===== config.mk =====
export PLATFORM = ihp-sg13g2
export DESIGN_NAME = sw_debounce
export DESIGN_NICKNAME = d
export VERILOG_FILES = /design/src/rtl/sw_debounce.sv
export SDC_FILE = /design/constraint.sdc
export NUM_CORES = 1
export LEC_CHECK = 0
export BUFFER_PORTS_ARGS = -buffer_cell sg13g2_buf_4
export CAP_MARGIN = 20
export CORE_MARGIN = 20
export CORE_UTILIZATION = 51
export DETAILED_ROUTE_END_ITERATION = 10
export PLACE_DENSITY = 0.77
export SYNTH_ARGS = -nofsm -noshare
export SYNTH_HDL_FRONTEND = slang
export SYNTH_SLANG_ARGS = --single-unit

===== constraint.sdc =====
create_clock -name clk_i -period 1.25 [get_ports clk_i]
set_input_delay 0.1875 -clock clk_i [delete_from_list [all_inputs] [get_ports clk_i]]
set_output_delay 0.1875 -clock clk_i [all_outputs]
set_load 0.1 [all_outputs]

===== src/rtl/sw_debounce.sv =====
// Slide-switch synchroniser, debouncer and edge detector with optional sticky event flags.
// Optional sticky event register: define SW_DEBOUNCE_EVT_LATCH_EN to build it.
module sw_debounce #(
    parameter int unsigned WIDTH        = 16,
    parameter int unsigned TICK_DIV     = 50000,
    parameter int unsigned STABLE_TICKS = 8
) (
    input  logic             clk_i,
    input  logic             arst_n_i,
    input  logic [WIDTH-1:0] sw_i,
    output logic [WIDTH-1:0] sw_o,
    output logic [WIDTH-1:0] rise_o,
    output logic [WIDTH-1:0] fall_o,
    output logic             chg_o,
    output logic [WIDTH-1:0] evt_o,
    input  logic             evt_clr_i
);

    localparam int unsigned TICK_W = (TICK_DIV > 2) ? $clog2(TICK_DIV) : 1;
    localparam int unsigned CNT_W  = (STABLE_TICKS > 1) ? $clog2(STABLE_TICKS + 1) : 1;

    localparam logic [TICK_W-1:0] TICK_LAST = TICK_W'(TICK_DIV - 1);
    localparam logic [CNT_W-1:0]  CNT_LAST  = CNT_W'(STABLE_TICKS - 1);

    logic [WIDTH-1:0]            s1_q;
    logic [WIDTH-1:0]            s2_q;
    logic [TICK_W-1:0]           tick_cnt_q, tick_cnt_d;
    logic                        tick_c;
    logic [WIDTH-1:0][CNT_W-1:0] cnt_q, cnt_d;
    logic [WIDTH-1:0]            sw_q, sw_d;
    logic [WIDTH-1:0]            rise_q, rise_d;
    logic [WIDTH-1:0]            fall_q, fall_d;
    logic                        chg_q, chg_d;

    // Two-flop synchroniser for the asynchronous switch pins.
    always_ff @(posedge clk_i or negedge arst_n_i) begin
        if (!arst_n_i) begin
            s1_q <= '0;
            s2_q <= '0;
        end else begin
            s1_q <= sw_i;
            s2_q <= s1_q;
        end
    end

    // Free-running prescaler; tick marks its last count.
    assign tick_c = (tick_cnt_q == TICK_LAST);

    always_comb begin
        tick_cnt_d = tick_cnt_q + TICK_W'(1);
        if (tick_c) begin
            tick_cnt_d = '0;
        end
    end

    // Per-bit stability counters: a glitch back to the held level discards progress.
    always_comb begin
        cnt_d  = cnt_q;
        sw_d   = sw_q;
        rise_d = '0;
        fall_d = '0;
        for (int i = 0; i < int'(WIDTH); i++) begin
            if (s2_q[i] == sw_q[i]) begin
                cnt_d[i] = '0;
            end else if (tick_c && (cnt_q[i] == CNT_LAST)) begin
                cnt_d[i]  = '0;
                sw_d[i]   = s2_q[i];
                rise_d[i] = s2_q[i];
                fall_d[i] = ~s2_q[i];
            end else if (tick_c) begin
                cnt_d[i] = cnt_q[i] + CNT_W'(1);
            end
        end
        chg_d = (|rise_d) | (|fall_d);
    end

    always_ff @(posedge clk_i or negedge arst_n_i) begin
        if (!arst_n_i) begin
            tick_cnt_q <= '0;
            cnt_q      <= '0;
            sw_q       <= '0;
            rise_q     <= '0;
            fall_q     <= '0;
            chg_q      <= 1'b0;
        end else begin
            tick_cnt_q <= tick_cnt_d;
            cnt_q      <= cnt_d;
            sw_q       <= sw_d;
            rise_q     <= rise_d;
            fall_q     <= fall_d;
            chg_q      <= chg_d;
        end
    end

    assign sw_o   = sw_q;
    assign rise_o = rise_q;
    assign fall_o = fall_q;
    assign chg_o  = chg_q;

`ifdef SW_DEBOUNCE_EVT_LATCH_EN
    logic [WIDTH-1:0] evt_q, evt_d;

    // Sticky flags: a strobe in the same cycle as a clear keeps its bit set.
    always_comb begin
        evt_d = evt_q;
        if (evt_clr_i) begin
            evt_d = '0;
        end
        evt_d = evt_d | rise_q | fall_q;
    end

    always_ff @(posedge clk_i or negedge arst_n_i) begin
        if (!arst_n_i) begin
            evt_q <= '0;
        end else begin
            evt_q <= evt_d;
        end
    end

    assign evt_o = evt_q;
`else
    logic unused_evt_clr;

    assign unused_evt_clr = evt_clr_i;
    assign evt_o          = '0;
`endif

endmodule

==> results of run 1 <==
## worst max path at each step
stage	depth (start not counted)	to	start	slack (ps)
6_report	9	cnt_q[3]$_DFFE_PN0P_	tick_cnt_q[12]$_DFF_PN0_	-80
3_3_place_gp	8	chg_o$_DFF_PN0_	tick_cnt_q[13]$_DFF_PN0_	-60
5_1_grt	9	cnt_q[3]$_DFFE_PN0P_	tick_cnt_q[4]$_DFF_PN0_	-160
4_1_cts	8	cnt_q[22]$_DFFE_PN0P_	tick_cnt_q[4]$_DFF_PN0_	-50
3_5_place_dp	8	chg_o$_DFF_PN0_	tick_cnt_q[13]$_DFF_PN0_	-130
2_1_floorplan	7	tick_cnt_q[15]$_DFF_PN0_	tick_cnt_q[1]$_DFF_PN0_	8
## layout make-up
class                   count  area (um^2)  share of cell area [%]
clock buffers              50         1510                    9.59
clock inverters             1         5.44                  0.0345
inverters                  48          263                    1.67
multi-input cells         357         3850                    24.4
flip-flops and latches    161         7890                    50.1
tie cells                  16          116                   0.737
repair buffers            173         2120                    13.4
## sequential cells by signal, indices dropped and copies added (netlist names)
| register | count |
|---|---|
| chg_o | 1 |
| cnt_q | 64 |
| fall_o | 16 |
| rise_o | 16 |
| s1_q | 16 |
| s2_q | 16 |
| sw_o | 16 |
| tick_cnt_q | 16 |
## metrics by stage
step	worst slack (ps)	power (mW)	area [um^2]	setup TNS, ps	std cells
after floorplan	7.56	7.18	12200	0	618
after global placement	-62.2	7.29	13500	-338	723
after detailed placement	-127	7.30	13500	-2050	723
after CTS	-48.7	12.8	15600	-375	801
after global routing	-157	13.1	15800	-6840	806
final	-80.8	12.7	15800	-437	806
## layer usage
metal   global-route usage (%)  routed length [um]
Metal2                    19.1               11800
Metal3                    11.0                8310
Metal4                  0.0120                 217
Metal5                       0                   0
## cells by family (layout without fill, tap and decap cells)
group	Yosys count	in the layout	synth area share (%)
compound gates	23	23	1.75
xor+xnor	75	75	8.99
buf+inv	84	272	4.93
mux	6	6	0.899
flops	161	161	65.1
other cells	1	16	0.0599
simple gates	253	253	18.2
## Yosys cell counts
library cell and count:
nor3_1 36, buf_8 2, nor4_2 1, nand4_1 21
nand3_1 19, nor3_2 1, o21ai_1 16, nor2_1 72
and3_1 6, or2_1 10, nor4_1 11, xnor2_1 48
nand3b_1 1, nand2b_1 10, nor2b_1 8, or3_1 2
buf_4 4, tielo 1, and4_1 2, nand2_1 44
inv_1 47, dfrbpq_1 161, a21o_1 1, buf_1 24
a21oi_1 6, and2_1 9, mux2_1 6, buf_2 6
inv_2 1, xor2_1 27
## repair_timing
item / CTS / global route
hold endpoints to repair: 16 / 0
hold buffers: 16 / 0
setup endpoints to repair: 54 / 101
pin swaps: 22 / 19
setup buffers: 11 / 7
cloned: 0 / 0
gates resized for setup: 31 / 29
## power breakdown
group          internal (mW)  switching [mW]
Combinational         0.0824           0.204
Clock                   3.80            1.66
Sequential              6.98          0.0186
## worst register-to-register path: stages, from the launching register on
cell      delay [ps]
dfrbpq_1         180
or2_1            120
nor4_2           160
and3_2           200
buf_8            100
buf_16            80
nand3_1          130
buf_1            100
nor2_1            80
nor3_1            60
==> qor.txt, run 1 <==
critical path arrival - 1570 ps
Hold Vio Cnt, Final - 0
Synth area leaders - dfrbpq_1, xnor2_1, nor2_1
clk buf depth - 3
Final HPWL DP - 14000 um
Skew-Pair Late Insertion Delay - 370 ps
Slowest cell on crit path - and3_2
Final period util - 106%
CTS tree - done
Largest delay share family, worst path - simple AND/OR/NAND/NOR gates
ANT nets after route - 0
failing checks - max-fanout violations, negative setup slack
status - finished with violations
r2r startpoint - tick_cnt_q[12]$_DFF_PN0_
most common cell after layout, fill and taps aside - dfrbpq_1
Clock Tree Root - buf_8
die area - 37700 um^2
R2R cell count - 9
Pleak - 604 nW
GP Congestion - 0.539
final core occ - 67.9%
max cap viols - 0
worst min path class - in -> async
routed via count - 4612
core area - 23200 um^2
Synth cell types - 30
Max Clk Rate - 751 MHz
Die Width - 194 um
Worst Skew - 6.27 ps
n_taps - 0
top-area cell type share of the netlist area - 65.1%
first-pass iteration count of the detailed router - 4
Syn. warnings - 1
maximum vdd drop - 0.0109 V
Nets - 825
Avg Cell Area, Syn - 20.1 um^2
hold slack - 43.2 ps
critical path type - reg -> reg
Seq cells post-synth - 161
clock sinks - 161
Critical Path Max Stage Delay - 200 ps
Critical Path Start Type - flip-flop
fraction of layout cells with a size suffix above 1 - 23.9%
Reg clk slew, reported paths - 30 ps
vias in the first global route - 4828
sequential fraction of the synthesis area - 65.1%
PD cells - 809 nW/um^2
H-tree levels - 5
global-route usage over all layers - 7.32%
Worst R2R End - cnt_q[3]$_DFFE_PN0P_
max-fanout violation count - 1
Worst Path Max Fanout - 6
# rows - 40
synthesis-to-layout area growth - 30.2%
Final setup viols - 16
Total Wirelength - 20300 um
die height - 194 um
Remaining Overflow, GRT - 0
ANT cells - 0
Post-Syn Area - 12100 um^2
first-pass GRT wire length - 31600 um
Synth Instances - 603
Fill cells - 985
CTS Buf Count - 49
I/O pins - 84
Worst Path Buf+Inv - 3
worst-margin pin slew - 256 ps
DRT iter0 DRCs - 226
worst path required time - 1490 ps
final worst setup slack - -80.8 ps
antenna violations before repair - 0
Max Slew Vio Count - 0
largest net degree at the start of global routing - 17
WL/cell - 25.2 um
reg2reg setup slack - -80 ps
Worst Setup End Kind - flip-flop
critical-path cell list - or2_1 -> nor4_2 -> and3_2 -> buf_8 -> buf_16 -> nand3_1 -> buf_1 -> nor2_1 -> nor3_1
IO Port Bufs - 66
dominant cell type by area after synthesis - dfrbpq_1
DR vias/cell - 5.72
commonest non-fill, non-tap cells in the layout - dfrbpq_1, buf_4, nor2_1, buf_1
RSZ-0062 raised after global routing - yes
min cycle time layout - 1330 ps
initial core utilization - 52.1%
relative max-transition margin - 89.8%
Post-route DRC - 0
Note: power is estimated with default switching activity, not from simulation.
==> run 2: changes to the inputs <==
==> config.mk (replaced) <==
export PLATFORM = ihp-sg13g2
export DESIGN_NAME = sw_debounce
export DESIGN_NICKNAME = d
export VERILOG_FILES = /design/src/rtl/sw_debounce.sv
export SDC_FILE = /design/constraint.sdc
export NUM_CORES = 1
export LEC_CHECK = 0
export CAP_MARGIN = 20
export CORE_MARGIN = 20
export CORE_UTILIZATION = 55
export DETAILED_ROUTE_END_ITERATION = 10
export DONT_BUFFER_PORTS = 1
export PLACE_DENSITY_LB_ADDON = 0.25
export SYNTH_ARGS = -nofsm -noshare
export SYNTH_HDL_FRONTEND = slang
export SYNTH_SLANG_ARGS = --single-unit
==> qor.txt, run 2 (synthesis gave the netlist of run 1 again) <==
Remaining Overflow, GRT - 0 (unchanged)
commonest non-fill, non-tap cells in the layout - dfrbpq_1, nor2_1, buf_1, inv_1, xnor2_1 (was dfrbpq_1, buf_4, nor2_1, buf_1)
max cap viols - 0 (unchanged)
Fill cells - 828 (was 985)
worst min path class - in -> async (unchanged)
status - finished with violations (unchanged)
routed via count - 4369 (was 4612)
synthesis-to-layout area growth - 26.7% (was 30.2%)
Cells after DPL - 647 (was 723)
worst-margin pin slew - 503 ps (was 256 ps)
GRT Metal2 Usage - 17.6% (was 19.1%)
TNS Setup - -2770 ps (was -437 ps)
Skew-Pair Late Insertion Delay - 370 ps (about the same)
layer with the highest usage - Metal2 (unchanged)
Total Wirelength - 18800 um (was 20300 um)
Final HPWL DP - 12000 um (was 14000 um)
final worst setup slack - -91.0 ps (was -80.8 ps)
first-pass GRT wire length - 28200 um (was 31600 um)
Critical Path Start Type - flip-flop (unchanged)
Final period util - 107% (was 106%)
DRT iter0 DRCs - 208 (was 226)
core area - 21200 um^2 (was 23200 um^2)
ANT nets after route - 0 (unchanged)
failing checks - negative hold slack, max-fanout violations, negative setup slack (was max-fanout violations, negative setup slack)
Pleak - 507 nW (was 604 nW)
fraction of layout cells with a size suffix above 1 - 21.3% (was 23.9%)
PD cells - 823 nW/um^2 (was 809 nW/um^2)
die height - 188 um (was 194 um)
critical path type - reg -> reg (unchanged)
Tot Pwr - 12.6 mW (was 12.7 mW)
Max Slew Vio Count - 0 (unchanged)
Largest register FFs - 64 (unchanged)
dpl ws - -142 ps (was -127 ps)
Die Width - 188 um (was 194 um)
# rows - 38 (was 40)
clock sinks - 161 (unchanged)
GP Congestion - 0.545 (was 0.539)
DR vias/cell - 5.83 (was 5.72)
n_taps - 0 (unchanged)
first-pass iteration count of the detailed router - 4 (unchanged)
Worst Setup End Kind - flip-flop (unchanged)
worst path required time - 1500 ps (was 1490 ps)
Nets - 769 (was 825)
die area - 35500 um^2 (was 37700 um^2)
routing usage on Metal3 - 10.3% (was 11.0%)
Clock Tree Root - buf_8 (unchanged)
relative max-transition margin - 79.9% (was 89.8%)
Final setup viols - 60 (was 16)
CTS tree - done (unchanged)
antenna violations before repair - 0 (unchanged)
hold slack - -57.2 ps (was 43.2 ps)
most common cell after layout, fill and taps aside - dfrbpq_1 (unchanged)
I/O pins - 84 (unchanged)
global-route usage over all layers - 6.78% (was 7.32%)
Hold Vio Cnt, Final - 64 (was 0)
maximum vdd drop - 0.0181 V (was 0.0109 V)
final core occ - 72.2% (was 67.9%)
IO Port Bufs - 0 (was 66)
Post-route DRC - 0 (unchanged)
largest net degree at the start of global routing - 145 (was 17)
ANT cells - 0 (unchanged)
Worst Path Max Fanout - 7 (was 6)
critical path arrival - 1590 ps (was 1570 ps)
Reg clk slew, reported paths - 30 ps (about the same)
RSZ-0062 raised after global routing - yes (unchanged)
clk buf depth - 3 (unchanged)
Max Clk Rate - 746 MHz (was 751 MHz)
WL/cell - 25.1 um (was 25.2 um)
max-fanout violation count - 1 (unchanged)
Worst Skew - 5.43 ps (was 6.27 ps)
CTS Buf Count - 49 (unchanged)
min cycle time layout - 1340 ps (was 1330 ps)
Largest Register - cnt_q (unchanged)
initial core utilization - 57.0% (was 52.1%)
vias in the first global route - 4428 (was 4828)
H-tree levels - 5 (unchanged)
Metal4 usage - 0% (was 0.0120%)
non-filler cells, final - 750 (was 806)
-- run 2: cell types whose count changed in the layout (fill, tap and decap cells not counted), moves of 2 or more --
cell	delta
buf_4	-73
nand2_1	-19
nand2_2	+19
buf_8	+8
buf_16	+7
nor3_1	-7
nor3_2	+7
buf_1	+6
buf_2	-5
or2_1	-3
or2_2	+3
and2_1	+2
and2_2	-2
-- run 2: repair_timing --
| item | CTS | global route |
|---|---|---|
| pin swaps | 16 | 31 |
| endpoints found under the setup margin | 78 | 99 |
| endpoints found under the hold margin | 34 | 0 |
| hold buffers | 17 | 0 |
| setup buffers | 10 | 27 |
| gates resized for setup | 19 | 98 |
-- run 2: cell type report --
type	instances	area (um^2)	area share, %
clock buffers	50	1510	9.85
clock inverters	1	5.44	0.0355
inverters	48	263	1.71
multi-input cells	357	3970	25.9
flip-flops and latches	161	7890	51.5
tie cells	16	116	0.757
repair buffers	117	1580	10.3
-- run 2: path summary, 6_finish.rpt --
kind	from	to	slack [ps]	cells past startpoint
worst min register to register	s1_q[12]$_DFF_PN0_	s2_q[12]$_DFF_PN0_	190	0
max in group asynchronous	arst_n_i	fall_o[12]$_DFF_PN0_	510	3
worst min-delay path	arst_n_i	rise_o[9]$_DFF_PN0_	-60	0
min in group clk_i	s1_q[12]$_DFF_PN0_	s2_q[12]$_DFF_PN0_	190	0
worst max-delay path	tick_cnt_q[12]$_DFF_PN0_	sw_o[15]$_DFFE_PN0P_	-90	7
worst max register to register	tick_cnt_q[12]$_DFF_PN0_	sw_o[15]$_DFFE_PN0P_	-90	7
-- run 2: routing by layer --
| metal | vias to the layer above | routed length [um] |
|---|---|---|
| Metal3 | 48 | 7770 |
| Metal5 | - | 6 |
| Metal1 | 2359 | - |
| Metal2 | 1960 | 10800 |
| Metal4 | 2 | 213 |
-- run 2: stage by stage --
step,instance area (um^2),hold WS (ps)
final,15300,-57.2
after detailed placement,12500,184
after CTS,14500,15.5
after floorplan,12200,184
after global routing,15300,8.58
after global placement,12500,184
-- run 2: worst max-delay path: stages (launching register included) --
cell,delay [ps]
dfrbpq_1,170
or2_1,120
nor4_2,200
and3_2,240
buf_8,110
nand4_1,120
nor2_1,100
mux2_1,170
-- run 2: power by group --
part / total [mW] / switching [mW] / internal [mW]
clock network: 5.44 / 1.64 / 3.80
logic: 0.181 / 0.138 / 0.0435
registers: 7.00 / 0.0190 / 6.98
